The PDK used here is IHP SG13G2 with a modified .lib file: the timing, capacitance and power values were changed, while the .lef, .gds and wire RC files are unchanged. All results below are for the modified .lib, and differ from what the original PDK gives.

--- src/rtl/sprite_pixel_fetch_if.sv ---
// Sprite pixel fetch bus: pixel request fields, the shared ROM port and the
// registered pixel result. The fetch block is the slave; whoever issues
// requests and hosts the character ROMs is the master.
interface sprite_pixel_fetch_if #(
  parameter int NUM_TYPES = 8,
  parameter int ADDR_W    = 13,
  parameter int PIX_W     = 2,
  parameter int TYPE_W    = (NUM_TYPES > 1) ? $clog2(NUM_TYPES) : 1
);
  logic                        req_valid;
  logic [TYPE_W-1:0]           req_type;
  logic [7:0]                  req_x;
  logic [7:0]                  req_y;
  logic [7:0]                  req_width;
  logic [7:0]                  req_height;
  logic [1:0]                  req_frame;
  logic [ADDR_W-1:0]           req_frame_size;
  logic                        req_flip;
  logic [ADDR_W-1:0]           rom_addr;
  logic [NUM_TYPES*PIX_W-1:0]  rom_data;
  logic                        pix_valid;
  logic [PIX_W-1:0]            pix_value;
  logic                        pix_opaque;

  modport master (
    output req_valid, req_type, req_x, req_y, req_width, req_height,
           req_frame, req_frame_size, req_flip, rom_data,
    input  rom_addr, pix_valid, pix_value, pix_opaque
  );

  modport slave (
    input  req_valid, req_type, req_x, req_y, req_width, req_height,
           req_frame, req_frame_size, req_flip, rom_data,
    output rom_addr, pix_valid, pix_value, pix_opaque
  );
endinterface

--- src/rtl/sprite_pixel_fetch.sv ---
// Sprite pixel fetch: turns a sprite-local (x,y) request into a shared ROM
// address, carries the request's type and range flag alongside the ROM read,
// then picks the addressed type's slot from the concatenated ROM outputs.
// Fixed latency, one request per cycle, no backpressure.
module sprite_pixel_fetch #(
  parameter int NUM_TYPES = 8,
  parameter int ADDR_W    = 13,
  parameter int PIX_W     = 2,
  parameter int ROM_LAT   = 1,
  parameter int TYPE_W    = (NUM_TYPES > 1) ? $clog2(NUM_TYPES) : 1
) (
  input  logic               clk,
  input  logic               rst,
  sprite_pixel_fetch_if.slave bus
);
  localparam logic [PIX_W-1:0] TRANSP = {PIX_W{1'b1}};

  logic [7:0]        w_x_eff;
  logic [ADDR_W-1:0] w_addr;
  logic              w_oor;
  logic [PIX_W-1:0]  w_slots [NUM_TYPES];
  logic [PIX_W-1:0]  w_slot_sel;
  logic [PIX_W-1:0]  w_pix;

  logic [ADDR_W-1:0] r_rom_addr;
  logic [ROM_LAT:0]  r_vld_pipe;
  logic [ROM_LAT:0]  r_oor_pipe;
  logic [TYPE_W-1:0] r_type_pipe [ROM_LAT+1];
  logic              r_pix_valid;
  logic [PIX_W-1:0]  r_pix_value;
  logic              r_pix_opaque;

  // Address and range check for the request on the bus this cycle. The sum is
  // modular, so only its low ADDR_W bits are ever observable; computing it
  // directly at ADDR_W gives the same wrapped address.
  always_comb begin
    w_x_eff = bus.req_flip ? (bus.req_width - 8'd1 - bus.req_x) : bus.req_x;
    w_addr  = ADDR_W'(bus.req_frame) * bus.req_frame_size
            + ADDR_W'(bus.req_y) * ADDR_W'(bus.req_width)
            + ADDR_W'(w_x_eff);
    w_oor   = (bus.req_x >= bus.req_width) || (bus.req_y >= bus.req_height) ||
              (bus.req_width == 8'd0) || (int'(bus.req_type) >= NUM_TYPES);
  end

  genvar gi;
  generate
    for (gi = 0; gi < NUM_TYPES; gi++) begin : g_slot
      assign w_slots[gi] = bus.rom_data[gi*PIX_W +: PIX_W];
    end
  endgenerate

  // Slot mux for the request whose ROM data is arriving; a type with no ROM
  // falls through to the transparent code (its range flag is set anyway).
  always_comb begin
    w_slot_sel = TRANSP;
    for (int k = 0; k < NUM_TYPES; k++) begin
      if (r_type_pipe[ROM_LAT] == TYPE_W'(k)) begin
        w_slot_sel = w_slots[k];
      end
    end
    w_pix = r_oor_pipe[ROM_LAT] ? TRANSP : w_slot_sel;
  end

  // Stage 0: register the ROM address (held when idle) and the request tag.
  always_ff @(posedge clk or posedge rst) begin
    if (rst) begin
      r_rom_addr     <= '0;
      r_vld_pipe[0]  <= 1'b0;
      r_oor_pipe[0]  <= 1'b0;
      r_type_pipe[0] <= '0;
    end else begin
      r_vld_pipe[0] <= bus.req_valid;
      if (bus.req_valid) begin
        r_rom_addr     <= w_addr;
        r_oor_pipe[0]  <= w_oor;
        r_type_pipe[0] <= bus.req_type;
      end
    end
  end

  // Tag shift pipeline that keeps pace with the ROM read latency.
  always_ff @(posedge clk or posedge rst) begin
    if (rst) begin
      for (int s = 1; s <= ROM_LAT; s++) begin
        r_vld_pipe[s]  <= 1'b0;
        r_oor_pipe[s]  <= 1'b0;
        r_type_pipe[s] <= '0;
      end
    end else begin
      for (int s = 1; s <= ROM_LAT; s++) begin
        r_vld_pipe[s]  <= r_vld_pipe[s-1];
        r_oor_pipe[s]  <= r_oor_pipe[s-1];
        r_type_pipe[s] <= r_type_pipe[s-1];
      end
    end
  end

  // Output stage: value holds between results, opaque only with a valid strobe.
  always_ff @(posedge clk or posedge rst) begin
    if (rst) begin
      r_pix_valid  <= 1'b0;
      r_pix_value  <= '0;
      r_pix_opaque <= 1'b0;
    end else if (r_vld_pipe[ROM_LAT]) begin
      r_pix_valid  <= 1'b1;
      r_pix_value  <= w_pix;
      r_pix_opaque <= (w_pix != TRANSP);
    end else begin
      r_pix_valid  <= 1'b0;
      r_pix_opaque <= 1'b0;
    end
  end

  assign bus.rom_addr   = r_rom_addr;
  assign bus.pix_valid  = r_pix_valid;
  assign bus.pix_value  = r_pix_value;
  assign bus.pix_opaque = r_pix_opaque;
endmodule

--- src/flat_wrapper.sv ---
// flat-port wrapper written by rule: the top's interface ports become plain ports
module sprite_pixel_fetch_flat 
#(
  parameter int NUM_TYPES = 8,
  parameter int ADDR_W    = 13,
  parameter int PIX_W     = 2,
  parameter int ROM_LAT   = 1,
  parameter int TYPE_W    = (NUM_TYPES > 1) ? $clog2(NUM_TYPES) : 1
)
  (clk, rst, bus_req_valid, bus_req_type, bus_req_x, bus_req_y, bus_req_width, bus_req_height, bus_req_frame, bus_req_frame_size, bus_req_flip, bus_rom_data, bus_rom_addr, bus_pix_valid, bus_pix_value, bus_pix_opaque);
  sprite_pixel_fetch_if #(.NUM_TYPES(NUM_TYPES), .ADDR_W(ADDR_W), .PIX_W(PIX_W), .TYPE_W(TYPE_W)) bus_i ();
  input  logic clk;
  input  logic rst;
  input wire logic [$bits(bus_i.req_valid)-1:0] bus_req_valid;
  input wire logic [$bits(bus_i.req_type)-1:0] bus_req_type;
  input wire logic [$bits(bus_i.req_x)-1:0] bus_req_x;
  input wire logic [$bits(bus_i.req_y)-1:0] bus_req_y;
  input wire logic [$bits(bus_i.req_width)-1:0] bus_req_width;
  input wire logic [$bits(bus_i.req_height)-1:0] bus_req_height;
  input wire logic [$bits(bus_i.req_frame)-1:0] bus_req_frame;
  input wire logic [$bits(bus_i.req_frame_size)-1:0] bus_req_frame_size;
  input wire logic [$bits(bus_i.req_flip)-1:0] bus_req_flip;
  input wire logic [$bits(bus_i.rom_data)-1:0] bus_rom_data;
  output wire logic [$bits(bus_i.rom_addr)-1:0] bus_rom_addr;
  output wire logic [$bits(bus_i.pix_valid)-1:0] bus_pix_valid;
  output wire logic [$bits(bus_i.pix_value)-1:0] bus_pix_value;
  output wire logic [$bits(bus_i.pix_opaque)-1:0] bus_pix_opaque;
  assign bus_i.req_valid = bus_req_valid;
  assign bus_i.req_type = bus_req_type;
  assign bus_i.req_x = bus_req_x;
  assign bus_i.req_y = bus_req_y;
  assign bus_i.req_width = bus_req_width;
  assign bus_i.req_height = bus_req_height;
  assign bus_i.req_frame = bus_req_frame;
  assign bus_i.req_frame_size = bus_req_frame_size;
  assign bus_i.req_flip = bus_req_flip;
  assign bus_i.rom_data = bus_rom_data;
  assign bus_rom_addr = bus_i.rom_addr;
  assign bus_pix_valid = bus_i.pix_valid;
  assign bus_pix_value = bus_i.pix_value;
  assign bus_pix_opaque = bus_i.pix_opaque;
  sprite_pixel_fetch #(.NUM_TYPES(NUM_TYPES), .ADDR_W(ADDR_W), .PIX_W(PIX_W), .ROM_LAT(ROM_LAT), .TYPE_W(TYPE_W)) u_core (.clk(clk), .rst(rst), .bus(bus_i));
endmodule
--- config.mk ---
export PLATFORM = ihp-sg13g2
export DESIGN_NAME = sprite_pixel_fetch_flat
export DESIGN_NICKNAME = d
export VERILOG_FILES = /design/src/rtl/sprite_pixel_fetch_if.sv /design/src/rtl/sprite_pixel_fetch.sv /design/src/flat_wrapper.sv
export SDC_FILE = /design/constraint.sdc
export NUM_CORES = 1
export LEC_CHECK = 0
export BUFFER_PORTS_ARGS = -buffer_cell sg13g2_buf_4
export CAP_MARGIN = 20
export CELL_PAD_IN_SITES_DETAIL_PLACEMENT = 1
export CELL_PAD_IN_SITES_GLOBAL_PLACEMENT = 1
export CORE_MARGIN = 25
export CORE_UTILIZATION = 32
export CTS_BUF_LIST = sg13g2_buf_2 sg13g2_buf_4 sg13g2_buf_8
export CTS_CLUSTER_SIZE = 5
export DETAILED_ROUTE_END_ITERATION = 8
export LIB_FILES = /design/modified/sg13g2_stdcell_typ_1p20V_25C.lib
export PLACE_DENSITY = 0.61
export SLEW_MARGIN = 20
export SYNTH_ARGS = -nofsm -noshare
export SYNTH_HDL_FRONTEND = slang
export SYNTH_SLANG_ARGS = --single-unit
--- constraint.sdc ---
create_clock -name clk -period 2.4 [get_ports clk]
set_clock_uncertainty 0.2 [all_clocks]
set_input_delay 0.72 -clock clk [delete_from_list [all_inputs] [get_ports clk]]
set_output_delay 0.72 -clock clk [all_outputs]
set_load 0.1 [all_outputs]
--- ihp-sg13g2_excerpts/config.mk ---
# From ihp-sg13g2/config.mk (excerpt)
# The design's config.mk overrides what is set with ?=.
export DONT_USE_CELLS += \
sg13g2_lgcp_1 \
sg13g2_sighold \
sg13g2_slgcp_1 \
sg13g2_dfrbp_2
export IO_PLACER_V ?= Metal2
export IO_PLACER_H ?= Metal3
export CORE_MARGIN ?= 17.5
export PLACE_DENSITY ?= 0.65
export MIN_ROUTING_LAYER    ?= Metal2
export MAX_ROUTING_LAYER    ?= Metal5
--- ihp-sg13g2_excerpts/tech.lef ---
# From ihp-sg13g2/lef/sg13g2_tech.lef (excerpt)
LAYER Metal1
  TYPE ROUTING ;
  DIRECTION HORIZONTAL ;
  PITCH 0.42 ;
  WIDTH 0.16 ;
END Metal1
LAYER Metal2
  TYPE ROUTING ;
  DIRECTION VERTICAL ;
  PITCH 0.48 ;
  WIDTH 0.20 ;
END Metal2
LAYER Metal3
  TYPE ROUTING ;
  DIRECTION HORIZONTAL ;
  PITCH 0.42 ;
  WIDTH 0.20 ;
END Metal3
LAYER Metal4
  TYPE ROUTING ;
  DIRECTION VERTICAL ;
  PITCH 0.48 ;
  WIDTH 0.20 ;
END Metal4
LAYER Metal5
  TYPE ROUTING ;
  DIRECTION HORIZONTAL ;
  PITCH 0.42 ;
  WIDTH 0.20 ;
END Metal5
# From ihp-sg13g2/lef/sg13g2_stdcell.lef (excerpt)
SITE CoreSite
  CLASS CORE ;
  SIZE 0.48 BY 3.78 ;
END CoreSite
--- ihp-sg13g2_excerpts/setRC.tcl ---
# From ihp-sg13g2/setRC.tcl (excerpt)
# kohm/um and pF/um, for estimates until the routed wires are extracted.
set_layer_rc -layer Metal2 -resistance 2.53519E-03 -capacitance 1.69121E-04
set_layer_rc -layer Metal3 -resistance 1.54329E-03 -capacitance 1.82832E-04
set_layer_rc -layer Metal4 -resistance 6.31424E-04 -capacitance 1.66454E-04
set_layer_rc -layer Metal5 -resistance 6.84051E-04 -capacitance 8.57431E-05
set_wire_rc -signal -resistance 2.07259E-03 -capacitance 1.73072E-04
set_wire_rc -clock -resistance 2.48603E-03 -capacitance 1.44812E-04
--- ihp-sg13g2_excerpts/modified/cells.lib ---
/* modified .lib: these are not the original PDK's values */
/* An excerpt, not the whole library; the values are the modified ones that the flow read. It holds,
   for a selection of cell families, the type with the most instances after synthesis of the first
   run. It also covers part of the worst setup path after synthesis of the first run. Delay tables
   are given for some arcs of that path, cut to the rows and columns near its slews and loads. Where
   several tables fit an arc's edges, the slowest sets its delay; tables that set no delay on this
   path are left out. Further tables are examples, with their first few index points only.
   Everything else is left out. */
/* /design/modified/sg13g2_stdcell_typ_1p20V_25C.lib (modified) */
library (sg13g2_stdcell_typ_1p20V_25C) {
  delay_model : table_lookup;
  capacitive_load_unit (1,pf);
  leakage_power_unit : "1pW";
  time_unit : "1ns";
  voltage_unit : "1V";
  nom_voltage : 1.2;
  power_lut_template (POWER_7x7ds1) {
    variable_1 : input_transition_time;
    variable_2 : total_output_net_capacitance;
  }
  lu_table_template (TIMING_DELAY_7x7ds1) {
    variable_1 : input_net_transition;
    variable_2 : total_output_net_capacitance;
  }
  power_lut_template (passive_POWER_7x1ds1) {
    variable_1 : input_transition_time;
  }
  cell (sg13g2_a21oi_1) {
    area : 9.072;
    cell_leakage_power : 95.0159;
    pin (Y) {
      direction : "output";
      function : "!((A1*A2)+B1)";
    }
    pin (A1) {
      direction : "input";
      capacitance : 0.00259197;
      rise_capacitance : 0.00256789;
      fall_capacitance : 0.00261605;
    }
    pin (A2) {
      direction : "input";
      capacitance : 0.00262256;
      rise_capacitance : 0.00266241;
      fall_capacitance : 0.00258272;
    }
    pin (B1) {
      direction : "input";
      capacitance : 0.00247533;
      rise_capacitance : 0.00253597;
      fall_capacitance : 0.0024147;
    }
  }
  cell (sg13g2_a221oi_1) {
    area : 14.5152;
    pin (Y) {
      direction : "output";
      function : "!((A1*A2)+(B1*B2)+C1)";
      timing () {
        related_pin : "B2";
        timing_sense : negative_unate;
        timing_type : combinational;
        when : "(A1 * !A2 * B1 * !C1)";
        cell_rise (TIMING_DELAY_7x7ds1) {
          index_1 ("0.0186, 0.0966");
          index_2 ("0.001, 0.0234");
          values ( \
            "0.0847954, 0.242451", \
            "0.107651, 0.266696" \
          );
        }
      }
    }
    pin (A1) {
      direction : "input";
      capacitance : 0.00255123;
      rise_capacitance : 0.00252947;
      fall_capacitance : 0.00257299;
    }
    pin (A2) {
      direction : "input";
      capacitance : 0.00258212;
      rise_capacitance : 0.00262365;
      fall_capacitance : 0.0025406;
    }
    pin (B1) {
      direction : "input";
      capacitance : 0.0025151;
      rise_capacitance : 0.00250794;
      fall_capacitance : 0.00252225;
    }
    pin (B2) {
      direction : "input";
      capacitance : 0.00259771;
      rise_capacitance : 0.00265331;
      fall_capacitance : 0.00254211;
    }
    pin (C1) {
      direction : "input";
      capacitance : 0.00245607;
      rise_capacitance : 0.0025227;
      fall_capacitance : 0.00238945;
    }
  }
  cell (sg13g2_and2_1) {
    area : 9.072;
    cell_leakage_power : 133.482;
    pin (X) {
      direction : "output";
      function : "(A*B)";
      timing () {
        related_pin : "B";
        timing_sense : positive_unate;
        timing_type : combinational;
        cell_fall (TIMING_DELAY_7x7ds1) {
          index_1 ("0.0186, 0.0966");
          index_2 ("0.001, 0.0234");
          values ( \
            "0.035638, 0.0684197", \
            "0.0564722, 0.0899099" \
          );
        }
      }
    }
    pin (A) {
      direction : "input";
      capacitance : 0.00233916;
      rise_capacitance : 0.00234082;
      fall_capacitance : 0.00233748;
    }
    pin (B) {
      direction : "input";
      capacitance : 0.00233323;
      rise_capacitance : 0.00238234;
      fall_capacitance : 0.00228412;
    }
  }
  cell (sg13g2_buf_1) {
    area : 7.2576;
    cell_leakage_power : 49.6426;
    pin (X) {
      direction : "output";
      function : "A";
    }
    pin (A) {
      direction : "input";
      capacitance : 0.00221812;
      rise_capacitance : 0.00224688;
      fall_capacitance : 0.00218937;
    }
  }
  cell (sg13g2_buf_2) {
    area : 9.072;
    pin (X) {
      direction : "output";
      function : "A";
      timing () {
        related_pin : "A";
        timing_sense : positive_unate;
        timing_type : combinational;
        cell_rise (TIMING_DELAY_7x7ds1) {
          index_1 ("0.0186, 0.0966");
          index_2 ("0.001, 0.0468");
          values ( \
            "0.0437333, 0.0984376", \
            "0.0729366, 0.128484" \
          );
        }
      }
    }
    pin (A) {
      direction : "input";
      capacitance : 0.00256687;
      rise_capacitance : 0.00260974;
      fall_capacitance : 0.00252401;
    }
  }
  cell (sg13g2_dfrbpq_1) {
    area : 48.9888;
    cell_leakage_power : 229.732;
    pin (Q) {
      direction : "output";
      function : "IQ";
      timing () {
        related_pin : "CLK";
        timing_sense : non_unate;
        timing_type : rising_edge;
        cell_rise (TIMING_DELAY_7x7ds1) {
          index_1 ("0.0186, 0.0966, 0.174");
          index_2 ("0.001, 0.0234");
          values ( \
            "0.123486, 0.175029", \
            "0.153168, 0.205165", \
            "0.173446, 0.225348" \
          );
        }
      }
    }
    pin (CLK) {
      direction : "input";
      capacitance : 0.00274198;
      rise_capacitance : 0.00293966;
      fall_capacitance : 0.00251136;
      internal_power () {
        rise_power (passive_POWER_7x1ds1) {
          index_1 ("0.0186, 0.0966, 0.174");
          values ( \
            "0.00938978, 0.00906142, 0.00908386" \
          );
        }
      }
    }
    pin (D) {
      direction : "input";
      capacitance : 0.00140542;
      rise_capacitance : 0.00139543;
      fall_capacitance : 0.00141542;
    }
    pin (RESET_B) {
      direction : "input";
      capacitance : 0.00503579;
      rise_capacitance : 0.00504562;
      fall_capacitance : 0.0050276;
    }
    ff (IQ,IQN) {
      clear : "RESET_B'";
      clocked_on : "CLK";
      next_state : "D";
    }
  }
  cell (sg13g2_inv_1) {
    area : 5.4432;
    cell_leakage_power : 56.7029;
    pin (Y) {
      direction : "output";
      function : "!(A)";
      timing () {
        related_pin : "A";
        timing_sense : negative_unate;
        timing_type : combinational;
        cell_rise (TIMING_DELAY_7x7ds1) {
          index_1 ("0.0186, 0.0966");
          index_2 ("0.001, 0.0234, 0.039");
          values ( \
            "0.0178913, 0.0738603, 0.111479", \
            "0.0346551, 0.11082, 0.149938" \
          );
        }
      }
    }
    pin (A) {
      direction : "input";
      capacitance : 0.00352696;
      rise_capacitance : 0.00359062;
      fall_capacitance : 0.00346332;
    }
  }
  cell (sg13g2_mux2_1) {
    area : 18.144;
    cell_leakage_power : 113.316;
    pin (X) {
      direction : "output";
      function : "(!S*A0)+(S*A1)";
      timing () {
        related_pin : "A1";
        timing_sense : positive_unate;
        timing_type : combinational;
        cell_rise (TIMING_DELAY_7x7ds1) {
          index_1 ("0.0186, 0.0966");
          index_2 ("0.001, 0.0234");
          values ( \
            "0.0562227, 0.111858", \
            "0.0812288, 0.138108" \
          );
        }
      }
    }
    pin (A0) {
      direction : "input";
      capacitance : 0.00244688;
      rise_capacitance : 0.00248425;
      fall_capacitance : 0.00240951;
    }
    pin (A1) {
      direction : "input";
      capacitance : 0.00253846;
      rise_capacitance : 0.00257567;
      fall_capacitance : 0.00250124;
    }
    pin (S) {
      direction : "input";
      capacitance : 0.00444427;
      rise_capacitance : 0.004485;
      fall_capacitance : 0.00440355;
    }
  }
  cell (sg13g2_nand2_1) {
    area : 7.2576;
    cell_leakage_power : 69.8712;
    pin (Y) {
      direction : "output";
      function : "!(A*B)";
      internal_power () {
        related_pin : "B";
        rise_power (POWER_7x7ds1) {
          index_1 ("0.0186, 0.0966, 0.174");
          index_2 ("0.001, 0.0234, 0.039");
          values ( \
            "0.00166879, 0.00179501, 0.0017739", \
            "0.00153828, 0.00167855, 0.001683", \
            "0.00163781, 0.0016258, 0.00165754" \
          );
        }
      }
    }
    pin (A) {
      direction : "input";
      capacitance : 0.00274163;
      rise_capacitance : 0.00278126;
      fall_capacitance : 0.00270201;
    }
    pin (B) {
      direction : "input";
      capacitance : 0.00282921;
      rise_capacitance : 0.00294123;
      fall_capacitance : 0.00271719;
    }
  }
  cell (sg13g2_nand2b_1) {
    area : 9.072;
    pin (Y) {
      direction : "output";
      function : "!(!A_N*B)";
      timing () {
        related_pin : "A_N";
        timing_sense : positive_unate;
        timing_type : combinational;
        cell_rise (TIMING_DELAY_7x7ds1) {
          index_1 ("0.0186, 0.0966");
          index_2 ("0.001, 0.0234, 0.039");
          values ( \
            "0.0317748, 0.0717134, 0.0982612", \
            "0.0521191, 0.0924058, 0.119068" \
          );
        }
      }
    }
    pin (A_N) {
      direction : "input";
      capacitance : 0.00213007;
      rise_capacitance : 0.00215849;
      fall_capacitance : 0.00210165;
    }
    pin (B) {
      direction : "input";
      capacitance : 0.0028741;
      rise_capacitance : 0.00298652;
      fall_capacitance : 0.00276169;
    }
  }
  cell (sg13g2_nor2_1) {
    area : 7.2576;
    cell_leakage_power : 37.3156;
    pin (Y) {
      direction : "output";
      function : "!(A+B)";
    }
    pin (A) {
      direction : "input";
      capacitance : 0.00389207;
      rise_capacitance : 0.00385559;
      fall_capacitance : 0.00392855;
    }
    pin (B) {
      direction : "input";
      capacitance : 0.0037364;
      rise_capacitance : 0.00383075;
      fall_capacitance : 0.00364204;
    }
  }
  cell (sg13g2_nor3_2) {
    area : 16.3296;
    pin (Y) {
      direction : "output";
      function : "!(A+B+C)";
      timing () {
        related_pin : "B";
        timing_sense : negative_unate;
        timing_type : combinational;
        cell_fall (TIMING_DELAY_7x7ds1) {
          index_1 ("0.0966, 0.174, 0.3294");
          index_2 ("0.001, 0.0468, 0.078");
          values ( \
            "0.0280966, 0.0667318, 0.0864414", \
            "0.0360912, 0.0856989, 0.108601", \
            "0.0467424, 0.114358, 0.143467" \
          );
        }
      }
    }
    pin (A) {
      direction : "input";
      capacitance : 0.0073724;
      rise_capacitance : 0.0072882;
      fall_capacitance : 0.0074566;
    }
    pin (B) {
      direction : "input";
      capacitance : 0.0073623;
      rise_capacitance : 0.00736019;
      fall_capacitance : 0.0073644;
    }
    pin (C) {
      direction : "input";
      capacitance : 0.00713197;
      rise_capacitance : 0.00735123;
      fall_capacitance : 0.00691269;
    }
  }
  cell (sg13g2_o21ai_1) {
    area : 9.072;
    cell_leakage_power : 126.64;
    pin (Y) {
      direction : "output";
      function : "!((A1+A2)*B1)";
      timing () {
        related_pin : "A1";
        timing_sense : negative_unate;
        timing_type : combinational;
        cell_rise (TIMING_DELAY_7x7ds1) {
          index_1 ("0.0186, 0.0966");
          index_2 ("0.001, 0.0234, 0.039");
          values ( \
            "0.0340892, 0.11405, 0.168802", \
            "0.0486276, 0.130576, 0.185473" \
          );
        }
      }
    }
    pin (A1) {
      direction : "input";
      capacitance : 0.00418072;
      rise_capacitance : 0.00429558;
      fall_capacitance : 0.00406586;
    }
    pin (A2) {
      direction : "input";
      capacitance : 0.00414234;
      rise_capacitance : 0.00437415;
      fall_capacitance : 0.00391054;
    }
    pin (B1) {
      direction : "input";
      capacitance : 0.00397994;
      rise_capacitance : 0.00409153;
      fall_capacitance : 0.00386835;
    }
  }
  cell (sg13g2_or2_1) {
    area : 9.072;
    cell_leakage_power : 64.3412;
    pin (X) {
      direction : "output";
      function : "(A+B)";
    }
    pin (A) {
      direction : "input";
      capacitance : 0.00207375;
      rise_capacitance : 0.00206581;
      fall_capacitance : 0.00208168;
    }
    pin (B) {
      direction : "input";
      capacitance : 0.00192958;
      rise_capacitance : 0.00197313;
      fall_capacitance : 0.00188603;
    }
  }
  cell (sg13g2_or3_1) {
    area : 12.7008;
    pin (X) {
      direction : "output";
      function : "(A+B+C)";
      timing () {
        related_pin : "B";
        timing_sense : positive_unate;
        timing_type : combinational;
        cell_fall (TIMING_DELAY_7x7ds1) {
          index_1 ("0.0186, 0.0966");
          index_2 ("0.001, 0.0234, 0.039");
          values ( \
            "0.0755831, 0.119825, 0.14215", \
            "0.0922005, 0.136601, 0.159167" \
          );
        }
      }
    }
    pin (A) {
      direction : "input";
      capacitance : 0.00217915;
      rise_capacitance : 0.00218804;
      fall_capacitance : 0.00217027;
    }
    pin (B) {
      direction : "input";
      capacitance : 0.00212321;
      rise_capacitance : 0.00215408;
      fall_capacitance : 0.00209234;
    }
    pin (C) {
      direction : "input";
      capacitance : 0.00201859;
      rise_capacitance : 0.00209949;
      fall_capacitance : 0.0019377;
    }
  }
  cell (sg13g2_xnor2_1) {
    area : 14.5152;
    cell_leakage_power : 148.023;
    pin (Y) {
      direction : "output";
      function : "!(A^B)";
      internal_power () {
        related_pin : "B";
        rise_power (POWER_7x7ds1) {
          index_1 ("0.0186, 0.0966, 0.174");
          index_2 ("0.001, 0.0234, 0.039");
          values ( \
            "0.00556826, 0.00554512, 0.00541879", \
            "0.00533223, 0.00544258, 0.00541577", \
            "0.00533613, 0.00545234, 0.00541385" \
          );
        }
      }
    }
    pin (A) {
      direction : "input";
      capacitance : 0.00567801;
      rise_capacitance : 0.00571153;
      fall_capacitance : 0.00564449;
    }
    pin (B) {
      direction : "input";
      capacitance : 0.00513919;
      rise_capacitance : 0.00516071;
      fall_capacitance : 0.00511768;
    }
  }
  cell (sg13g2_xor2_1) {
    area : 14.5152;
    pin (X) {
      direction : "output";
      function : "(A^B)";
      timing () {
        related_pin : "A";
        timing_sense : positive_unate;
        timing_type : combinational;
        when : "!B";
        cell_rise (TIMING_DELAY_7x7ds1) {
          index_1 ("0.0186, 0.0966, 0.174");
          index_2 ("0.001, 0.0234, 0.039");
          values ( \
            "0.0488481, 0.139835, 0.201342", \
            "0.0739174, 0.164444, 0.226103", \
            "0.0908562, 0.180953, 0.242491" \
          );
        }
      }
    }
    pin (A) {
      direction : "input";
      capacitance : 0.00580272;
      rise_capacitance : 0.00587179;
      fall_capacitance : 0.00573365;
    }
    pin (B) {
      direction : "input";
      capacitance : 0.00518697;
      rise_capacitance : 0.00526894;
      fall_capacitance : 0.00510499;
    }
  }
}
The following results are with the modified .lib, not the original.
== Yosys cells after proc, flatten, opt, wreduce, memory -nomap -nowiden ==
Cells that the tools add are included.

* Bits in registers: 27
* Bits in latches: 0
* Memory bits (writable): 0
* Memory bits (read-only): 0
* Bits of input ports: 70
* Output and inout port bits: 17
* Word-level logic and storage cells: 42
* Memories: 0

* Add/sub/neg operators: 4
* Multiply operators: 2
* Div/mod/pow operators: 0
* $lt $le $gt $ge: 2
* Equality and inequality tests: 8
* Shifts and indexed selects: 0
* Mux-type cells: 12
* Bitwise operators: 0
* Reductions and logical operators: 4

{| class="wikitable"
|+ Operators by type and width
! operator !! number
|-
| 2-bit two-way mux || 9
|-
| 8-bit greater-or-equal comparator || 2
|-
| 13-bit adder || 1
|-
| 13-bit by 8-bit adder with 13-bit output || 1
|-
| 2-bit by 13-bit multiplier with 13-bit output || 1
|-
| 8-bit by 8-bit multiplier with 13-bit output || 1
|-
| 3-bit == test, second input constant || 4
|-
| 8-bit zero test || 1
|-
| 8-bit two-way mux || 1
|-
| 8-bit by 1-bit subtractor with 8-bit output, second input constant || 1
|-
| 8-bit subtractor || 1
|-
| 3-bit by 2-bit == test with 1-bit output, second input constant || 2
|-
| 3-bit by 1-bit == test with 1-bit output, second input constant || 1
|-
| 3-bit zero test || 1
|-
| 1-bit logical OR || 2
|-
| 1-bit two-way mux || 2
|-
| 2-bit != test, second input constant || 1
|}

== Logic depth before layout (Yosys ltp) ==
Gate-level depths: netlist of the first run.

* Depth after elaboration: 12
* Gate-level depth with buffers: 21
* Mapped depth without buffers: 17

== Worst setup path after synthesis of the first run ==
Ideal clock, no wire load.

* Path type: in2reg
* Start: input bus_req_x[0]
* End: register u_core.r_rom_addr[12], in the netlist u_core.bus.rom_addr[12]
* Setup time: 92 ps
* Arrival time: 2126 ps
* Required time: 2108 ps
* Slack: -18 ps
* Stages on the path: 18
* Buffers on the path: 2
* Path through: buf_8 -> nand2b_1 -> a21oi_2 -> a21o_1 -> a221oi_1 -> buf_2 -> a21oi_1 -> o21ai_1 -> xor2_1 -> xnor2_1 -> xnor2_1 -> a221oi_1 -> nor3_2 -> or3_1 -> and2_1 -> a221oi_1 -> xnor2_1 -> mux2_1

* Word-level cells in the longest chain between the ends: 3

{| class="wikitable"
|+ Ends and longest elaborated chain
! item !! RTL line !! text
|-
| from (decl) || flat_wrapper.sv:16 || <nowiki>input wire logic [$bits(bus_i.req_x)-1:0] bus_req_x;</nowiki>
|-
| 8-bit subtractor || sprite_pixel_fetch.sv:37 || <nowiki>w_x_eff = bus.req_flip ? (bus.req_width - 8'd1 - bus.req_x) : bus.req_x;</nowiki>
|-
| 8-bit two-way mux * || sprite_pixel_fetch.sv:37 ||
|-
| 13-bit by 8-bit adder with 13-bit output * || sprite_pixel_fetch.sv:40 || <nowiki>+ ADDR_W'(w_x_eff);</nowiki>
|-
| to (signal assigned) || sprite_pixel_fetch.sv:74 || <nowiki>r_rom_addr <= w_addr;</nowiki>
|-
| to (decl) || sprite_pixel_fetch.sv:25 || <nowiki>logic [ADDR_W-1:0] r_rom_addr;</nowiki>
|}

Mark *: on every way between the ends. The rest lies on a longest branch, timed or not.
A chain may end at the register's enable or synchronous reset.

== Worst setup path in the final report of the first run ==
* Start: input bus_req_width[2]
* End: register u_core.r_rom_addr[12], in the netlist u_core.bus.rom_addr[12]

* Word-level cells in the longest chain between the ends: 4

{| class="wikitable"
|+ Ends and longest elaborated chain
! item !! RTL line !! text
|-
| from (decl) || flat_wrapper.sv:18 || <nowiki>input wire logic [$bits(bus_i.req_width)-1:0] bus_req_width;</nowiki>
|-
| parallel branches: the longest is 3 deep, another holds 8-bit by 8-bit multiplier with 13-bit output || n/a ||
|-
| 13-bit by 8-bit adder with 13-bit output * || sprite_pixel_fetch.sv:40 ||
|}

Mark *: on every way between the ends.

== The excerpt's cells in the synthesized netlist of the first run ==
{| class="wikitable"
|+ Instances and area
! cell !! number !! area of all instances (µm²)
|-
| xnor2_1 || 131 || 1901.5
|-
| nand2_1 || 129 || 936.2
|-
| o21ai_1 || 65 || 589.7
|-
| nor2_1 || 61 || 442.7
|-
| a21oi_1 || 58 || 526.2
|-
| xor2_1 || 36 || 522.5
|-
| inv_1 || 31 || 168.7
|-
| and2_1 || 28 || 254.0
|-
| dfrbpq_1 || 27 || 1322.7
|-
| nand2b_1 || 22 || 199.6
|-
| or2_1 || 20 || 181.4
|-
| buf_1 || 20 || 145.2
|-
| a221oi_1 || 16 || 232.2
|-
| mux2_1 || 13 || 235.9
|-
| buf_2 || 9 || 81.6
|-
| or3_1 || 3 || 38.1
|-
| nor3_2 || 1 || 16.3
|-
| types not in the excerpt (16) || 139 || 1770.3
|-
| all cells || 809 || 9564.9
|}

== Cell delays on the worst setup path before layout of the first run ==
Ideal clock, no wire load.

* Path type: in2reg
* Arrival at the input port: 0.7200 ns

{| class="wikitable"
|+ Arcs
! cell !! timing arc !! edge in and out !! slew at the input (ns) !! output load (pF) !! cell delay (ns) !! arrival at the output (ns)
|-
| buf_8 || A -> X || rise -> rise || 0.0000 || 0.0287 || 0.0450 || 0.7650
|-
| nand2b_1 || A_N -> Y || rise -> rise || 0.0210 || 0.0050 || 0.0394 || 0.8044
|-
| a21oi_2 || A1 -> Y || rise -> fall || 0.0211 || 0.0178 || 0.0577 || 0.8621
|-
| a21o_1 || A1 -> X || fall -> fall || 0.0555 || 0.0025 || 0.0874 || 0.9494
|-
| a221oi_1 || B2 -> Y || fall -> rise || 0.0208 || 0.0026 || 0.0968 || 1.0462
|-
| buf_2 || A -> X || rise -> rise || 0.0810 || 0.0162 || 0.0856 || 1.1318
|-
| a21oi_1 || A2 -> Y || rise -> fall || 0.0364 || 0.0041 || 0.0502 || 1.1819
|-
| o21ai_1 || A1 -> Y || fall -> rise || 0.0370 || 0.0111 || 0.0739 || 1.2559
|-
| xor2_1 || A -> X || rise -> rise || 0.0741 || 0.0083 || 0.0962 || 1.3520
|-
| xnor2_1 || A -> Y || rise -> rise || 0.0672 || 0.0125 || 0.0959 || 1.4479
|-
| xnor2_1 || A -> Y || rise -> fall || 0.0918 || 0.0113 || 0.0834 || 1.5313
|-
| a221oi_1 || B2 -> Y || fall -> rise || 0.0607 || 0.0112 || 0.1692 || 1.7005
|-
| nor3_2 || B -> Y || rise -> fall || 0.1644 || 0.0105 || 0.0451 || 1.7456
|-
| or3_1 || B -> X || fall -> fall || 0.0293 || 0.0023 || 0.0804 || 1.8260
|-
| and2_1 || B -> X || fall -> fall || 0.0190 || 0.0082 || 0.0462 || 1.8723
|-
| a221oi_1 || B2 -> Y || fall -> rise || 0.0210 || 0.0052 || 0.1148 || 1.9871
|-
| xnor2_1 || B -> Y || rise -> rise || 0.1056 || 0.0026 || 0.0732 || 2.0603
|-
| mux2_1 || A1 -> X || rise -> rise || 0.0449 || 0.0014 || 0.0656 || 2.1259
|}

* Arrival time: 2.1259 ns
* Required time: 2.1076 ns
* Slack: -0.0183 ns

The following results are with the modified .lib, not the original.
==> flow_metrics.env, run 1 <==
export IMPL_synth_largest_area_cell="xnor2_1"
export IMPL_metal2_length_mm=13.44
export IMPL_period_needed_ns=2.421
export IMPL_place_gp_congestion=0.5154
export IMPL_worstSetupStartpointType="primary input"
export IMPL_core_area_um2=29310
export IMPL_path_clk_slew_ns=0.02
export IMPL_dieArea_um2=49680
export IMPL_htree_levels=2
export IMPL_crit_fanout=8
export IMPL_clk_latency_ns=0.11
export IMPL_drt_wl_total_mm=24.17
export IMPL_finalSetupViolations=3
export IMPL_arrival_ns=2.24
export IMPL_grt_max_degree=9
export IMPL_n_antenna_cell=0
export IMPL_rr_worst_depth=7
export IMPL_violations="negative setup slack"
export IMPL_wl_per_cell_um=20.89
export IMPL_clockBufferDepth=2
export IMPL_die_w_um=222.9
export IMPL_outcome="finished, violations left"
export IMPL_cp_endpoint="u_core.bus.rom_addr[12]$_DFFE_PP0P_"
export IMPL_power_density_nw_per_um2=319.0
export IMPL_startpoint="bus_req_width[2]"
export IMPL_vias=6006
export IMPL_synth_warnings=1
export IMPL_areaGrowthSynthToFinish_pct=34.90
export IMPL_numCtsBuffers=5
export IMPL_rows=45
export IMPL_ys_flop_type="dfrbpq_1"
export IMPL_total_power_uw=4116
export IMPL_synth_most_common_cell="xnor2_1"
export IMPL_yosysSeqAreaShare=0.1383
export IMPL_dr_wl_metal4_um=230
export IMPL_fmax_ghz=0.4130
export IMPL_numPortBuffers=86
export IMPL_crit_type="in2reg"
export IMPL_slew_headroom=0.9277
export IMPL_whs_ns=0.008314
export IMPL_die_h_um=222.9
export IMPL_grt_usage=0.06502
export IMPL_clock_root_buffer="buf_8"
export IMPL_synth_commonest_cells="xnor2_1 (131), nand2_1 (129), o21ai_1 (65)"
export IMPL_post_dp_hpwl_mm=21.06
export IMPL_avgSynthCellArea_um2=11.82
export IMPL_clock_sinks=27
export IMPL_peakVddDrop_mv=6.424
export IMPL_required_ns=2.22
export IMPL_p_leak_uw=0.5402
export IMPL_antenna_found_initial=0
export IMPL_syn_num_nets=879
export IMPL_final_fill_count=2333
export IMPL_ys_types=33
export IMPL_rr_startpoint="u_core.r_type_pipe[0]$_DFF_PP0_"
export IMPL_tightest_slew_ns=0.1814
export IMPL_grt_pass1_wl_mm=39.13
export IMPL_drive_gt1_frac=0.1469
export IMPL_start_util=0.3263
export IMPL_wl_metal3_mm=10.50
export IMPL_cp_end_kind="flop"
export IMPL_gr_total_overflow=0
export IMPL_ys_top_cells_by_area="xnor2_1 (20%), dfrbpq_1 (14%), nand2_1 (9.8%)"
export IMPL_yosysTopAreaCellShare=0.1988
export IMPL_syn_area_um2=9566
export IMPL_period_share=1.009
export IMPL_yosys_register_bits=27
export IMPL_nWellTaps=0
export IMPL_synthCells=809
export IMPL_grt_pass1_vias=6443
export IMPL_drv_fanout=0
export IMPL_cap_violations=0
export IMPL_rsz0062_at_grt="yes"
export IMPL_hold_viol=0
export IMPL_fin_tns_setup_ns=-0.03886
export IMPL_drc_errors=0
export IMPL_report_final_slew_viol_count=0
export IMPL_rr_endpoint="u_core.bus.pix_opaque$_DFF_PP0_"
export IMPL_first_pass_iters=4
export IMPL_via_per_inst=5.191
export IMPL_drt_iter0_markers=253
export IMPL_r2r_slack_ns=1.40
export IMPL_nets=1228
export IMPL_hp_class="reg2reg"
export IMPL_tritoncts="done"
export IMPL_ios=87
export IMPL_fin_ws_ns=-0.02117
export IMPL_postRouteAntennaNets=0
==> routing by layer <==
layer,share of wire,global-route usage
Metal4,0.0095,0
Metal3,0.43,0.1045
Metal2,0.56,0.1616
Metal5,0,0
==> area by class of cell <==
type,instances,area (um2),share of cell area
Multi-Input combinational cell,700,7397,0.5733
Sequential cell,27,1323,0.1025
Inverter,31,174.2,0.01350
Clock buffer,6,127.0,0.009843
Timing Repair Buffer,393,3883,0.3009
==> sequential cells by signal (all words and copies together) (netlist names) <==
| register | cells |
|---|---|
| u_core.bus.pix_value | 2 |
| u_core.bus.pix_opaque | 1 |
| u_core.r_oor_pipe | 2 |
| u_core.bus.rom_addr | 13 |
| u_core.r_type_pipe | 6 |
| u_core.r_vld_pipe | 2 |
| u_core.bus.pix_valid | 1 |
==> power by group <==
group	internal (uW)	total, uW	switching, uW
logic	1240	3160	1920
registers	683	732	48.1
clock network	126	224	97.1
total	2050	4120	2060
==> stage by stage <==
step	util	instance area [um2]	cells	setup slack, ns
finish	0.4402	12900	1157	-0.02117
detailed placement	0.4178	12250	1114	-0.1440
CTS	0.4334	12700	1142	-0.002808
floorplan	-	9566	809	0.007059
global placement	0.4178	12250	1114	-0.09696
global route	0.4402	12900	1157	-0.1806
==> critical path, stage by stage <==
cell      delay [ns]
buf_4           0.06
buf_4           0.09
buf_1           0.07
nand2_2         0.03
nor2_1          0.06
xnor2_1         0.07
xnor2_1         0.08
xnor2_1         0.08
and2_1          0.05
o21ai_1         0.07
xor2_1          0.12
xnor2_1         0.08
a221oi_1        0.08
a221oi_1        0.08
buf_2           0.09
nor3_2          0.02
or3_1           0.07
and2_1          0.04
a221oi_1        0.12
xnor2_1         0.08
mux2_1          0.07
==> what timing repair did <==
| item | in CTS | in global routing |
|---|---|---|
| setup buffers | 16 | 18 |
| pin swaps | 33 | 45 |
| gates resized for setup | 14 | 23 |
| hold endpoints to repair | 6 | 0 |
| endpoints found under the setup margin | 1 | 6 |
| hold buffers | 6 | 0 |
==> logic make-up (layout without fill, tap and decap cells) <==
| family | Yosys count | in the layout | share of synthesized area |
|---|---|---|---|
| xor gates and xnor gates | 167 | 167 | 0.2534 |
| AOI/OAI and AO/OA | 175 | 175 | 0.1874 |
| DFF | 27 | 27 | 0.1383 |
| muxes | 13 | 13 | 0.02466 |
| and+or+nand+nor | 345 | 345 | 0.3005 |
| buffers and inverters | 82 | 430 | 0.09579 |
==> cells in the final DEF, fill, tap and decap left out, types with 3 or more instances in the layout <==
cell type / n
nand4_1: 15
a22oi_1: 15
a21o_1: 13
nand2_1: 126
nand3b_1: 3
nor3_1: 10
a21oi_2: 13
dlygate4sd3_1: 6
nand3_1: 20
buf_4: 87
inv_2: 3
inv_1: 28
and3_1: 5
nand2_2: 8
nand2b_1: 21
buf_2: 29
nor2_1: 58
dfrbpq_1: 27
o21ai_1: 65
mux2_1: 13
xnor2_1: 131
buf_8: 16
a221oi_1: 16
or3_1: 3
a21oi_1: 51
buf_1: 258
xor2_1: 36
nor2b_1: 20
nor2_2: 3
and2_1: 27
buf_16: 3
or2_1: 20
==> how the worst min path moves through the flow <==
stage | start | endpoint | slack (ns) | cells after the start
after global routing | u_core.bus.rom_addr[10]$_DFFE_PP0P_ | u_core.bus.rom_addr[10]$_DFFE_PP0P_ | 0.03 | 2
after CTS | u_core.bus.rom_addr[10]$_DFFE_PP0P_ | u_core.bus.rom_addr[10]$_DFFE_PP0P_ | 0.01 | 2
after floorplan | u_core.r_vld_pipe[0]$_DFF_PP0_ | u_core.r_vld_pipe[1]$_DFF_PP0_ | -0.06 | 0
after detailed placement | u_core.r_vld_pipe[0]$_DFF_PP0_ | u_core.r_vld_pipe[1]$_DFF_PP0_ | -0.05 | 0
final | u_core.bus.rom_addr[10]$_DFFE_PP0P_ | u_core.bus.rom_addr[10]$_DFFE_PP0P_ | 0.008 | 2
after global placement | u_core.r_vld_pipe[0]$_DFF_PP0_ | u_core.r_vld_pipe[1]$_DFF_PP0_ | -0.05 | 0
Note: power is estimated with default switching activity, not from simulation.
==> run 2, diff against run 1 <==
--- a/config.mk
+++ b/config.mk
@@ -10,13 +10,12 @@
 export CELL_PAD_IN_SITES_DETAIL_PLACEMENT = 1
 export CELL_PAD_IN_SITES_GLOBAL_PLACEMENT = 1
 export CORE_MARGIN = 25
-export CORE_UTILIZATION = 32
+export CORE_UTILIZATION = 42
 export CTS_BUF_LIST = sg13g2_buf_2 sg13g2_buf_4 sg13g2_buf_8
 export CTS_CLUSTER_SIZE = 5
 export DETAILED_ROUTE_END_ITERATION = 8
 export LIB_FILES = /design/modified/sg13g2_stdcell_typ_1p20V_25C.lib
-export PLACE_DENSITY = 0.61
-export SLEW_MARGIN = 20
+export PLACE_DENSITY = 0.77
 export SYNTH_ARGS = -nofsm -noshare
 export SYNTH_HDL_FRONTEND = slang
 export SYNTH_SLANG_ARGS = --single-unit
The following results are with the modified .lib, not the original.
==> flow_metrics.env, run 2 (synthesis results as in run 1) <==
export IMPL_dieArea_um2=40370
export IMPL_drv_fanout=0
export IMPL_clock_root_buffer="buf_8"
export IMPL_outcome="finished, violations left"
export IMPL_r2r_slack_ns=1.31
export IMPL_period_needed_ns=2.453
export IMPL_worstSetupStartpointType="primary input"
export IMPL_arrival_ns=2.27
export IMPL_numPortBuffers=86
export IMPL_placed_area_um2=12070
export IMPL_finalSetupViolations=2
export IMPL_place_gp_congestion=0.5352
export IMPL_antenna_found_initial=0
export IMPL_fin_ws_ns=-0.05343
export IMPL_fin_tns_setup_ns=-0.06120
export IMPL_rr_worst_depth=7
export IMPL_min_path_cells=2
export IMPL_rr_startpoint="u_core.r_type_pipe[0]$_DFF_PP0_"
export IMPL_total_power_uw=4120
export IMPL_violations="negative setup slack"
export IMPL_hp_class="reg2reg"
export IMPL_report_final_slew_viol_count=0
export IMPL_final_common_cell="buf_1"
export IMPL_cp_end_kind="flop"
export IMPL_core_area_um2=22150
export IMPL_nWellTaps=0
export IMPL_clock_sinks=27
export IMPL_n_antenna_cell=0
export IMPL_vias=6358
export IMPL_path_clk_slew_ns=0.02
export IMPL_wl_per_cell_um=23.68
export IMPL_die_h_um=200.9
export IMPL_crit_type="in2reg"
export IMPL_hold_viol=0
export IMPL_tightest_slew_ns=0.2040
export IMPL_crit_fanout=4
export IMPL_fmax_ghz=0.4076
export IMPL_required_ns=2.22
export IMPL_grt_max_degree=9
export IMPL_start_util=0.4319
export IMPL_rows=39
export IMPL_final_cell_mix="buf_1 (235), xnor2_1 (131), nand2_1 (126)"
export IMPL_drc_errors=0
export IMPL_largest_reg_flops=13
export IMPL_htree_levels=2
export IMPL_gr_total_overflow=0
export IMPL_numCtsBuffers=5
export IMPL_drive_gt1_frac=0.1451
export IMPL_peakVddDrop_mv=5.532
export IMPL_hold_path_startpoint="u_core.bus.rom_addr[6]$_DFFE_PP0P_"
export IMPL_grt_usage=0.08792
export IMPL_slew_headroom=0.9186
export IMPL_power_density_nw_per_um2=324.3
export IMPL_nets=1201
export IMPL_ios=87
export IMPL_first_pass_iters=5
export IMPL_rr_endpoint="u_core.bus.pix_opaque$_DFF_PP0_"
export IMPL_via_per_inst=5.627
export IMPL_cap_violations=0
export IMPL_drt_iter0_markers=402
export IMPL_finalInstanceArea_um2=12700
export IMPL_drt_wl_total_mm=26.76
export IMPL_tritoncts="done"
export IMPL_period_share=1.022
export IMPL_grt_pass1_vias=6464
export IMPL_areaGrowthSynthToFinish_pct=32.80
export IMPL_clockBufferDepth=2
export IMPL_rsz0062_at_grt="yes"
export IMPL_die_w_um=200.9
export IMPL_post_dp_hpwl_mm=22.81
export IMPL_grt_pass1_wl_mm=42.47
export IMPL_whs_endpoint="u_core.bus.rom_addr[6]$_DFFE_PP0P_"
export IMPL_final_util=0.5735
export IMPL_dpl_worst_slack_ns=-0.1906
export IMPL_final_fill_count=1776
export IMPL_p_leak_uw=0.2983
export IMPL_postRouteAntennaNets=0
export IMPL_clk_latency_ns=0.11
[run 2: cell types whose count changed in the layout (fill, tap and decap cells not counted), sizes merged]
| cell | before | now |
|---|---|---|
| buf | 393 | 366 |
[run 2: layout make-up]
| cell class | count | area, um2 | area share |
|---|---|---|---|
| multi-input combinational | 700 | 7392 | 0.5819 |
| clock buffer | 6 | 127.0 | 0.009999 |
| timing repair buffer | 366 | 3683 | 0.2900 |
| inverter | 31 | 177.8 | 0.01400 |
| sequential | 27 | 1323 | 0.1041 |
[run 2: critical path: stages]
cell	delay (ns)
buf_16	0.04
nor2b_2	0.07
a221oi_1	0.09
buf_1	0.08
a21oi_2	0.07
nand4_1	0.11
a21o_1	0.13
nand3_1	0.03
a21o_1	0.10
xor2_1	0.11
xnor2_1	0.07
a221oi_1	0.07
a221oi_1	0.12
nor3_2	0.05
or3_1	0.07
and2_1	0.05
a221oi_1	0.14
xnor2_1	0.09
mux2_1	0.07
[run 2: worst max-delay path by stage]
stage,cells after the start,slack [ns],from,endpoint
3_5_place_dp,18,-0.19,bus_req_x[2],u_core.bus.rom_addr[12]$_DFFE_PP0P_
3_3_place_gp,18,-0.08,bus_req_width[5],u_core.bus.rom_addr[12]$_DFFE_PP0P_
4_1_cts,20,-0.02,bus_req_width[3],u_core.bus.rom_addr[12]$_DFFE_PP0P_
5_1_grt,19,-0.22,bus_req_width[2],u_core.bus.rom_addr[12]$_DFFE_PP0P_
2_1_floorplan,18,0.007,bus_req_x[0],u_core.bus.rom_addr[12]$_DFFE_PP0P_
6_report,19,-0.05,bus_req_width[0],u_core.bus.rom_addr[12]$_DFFE_PP0P_
[run 2: repair_timing]
action                                 CTS  global route
pin swaps                               41            36
endpoints found under the hold margin    6             0
setup buffers                           19             4
gates resized for setup                 28            14
hold buffers                             6             0
setup endpoints to repair                3             5
[run 2: routing by layer]
layer	share of wire	GRT usage	routed length (um)	vias up
Metal1	-	-	-	3351
Metal2	0.59	0.2507	15830	2853
Metal3	0.37	0.1156	10030	154
Metal4	0.034	0.0009978	906	0
Metal5	0	0	0	-
[run 2: report_power, final]
group | internal (uW) | total, uW | switching, uW
sequential | 683 | 732 | 48.3
clock | 126 | 225 | 98.9
combinational | 1190 | 3160 | 1970
total | 2000 | 4120 | 2120
[run 2: stage by stage]
stage          instances  hold slack (ns)
6_report            1130          0.01045
4_1_cts             1127         0.008517
2_1_floorplan        809         -0.05584
3_5_place_dp        1096         -0.05186
5_1_grt             1130          0.02442
3_3_place_gp        1096         -0.05405
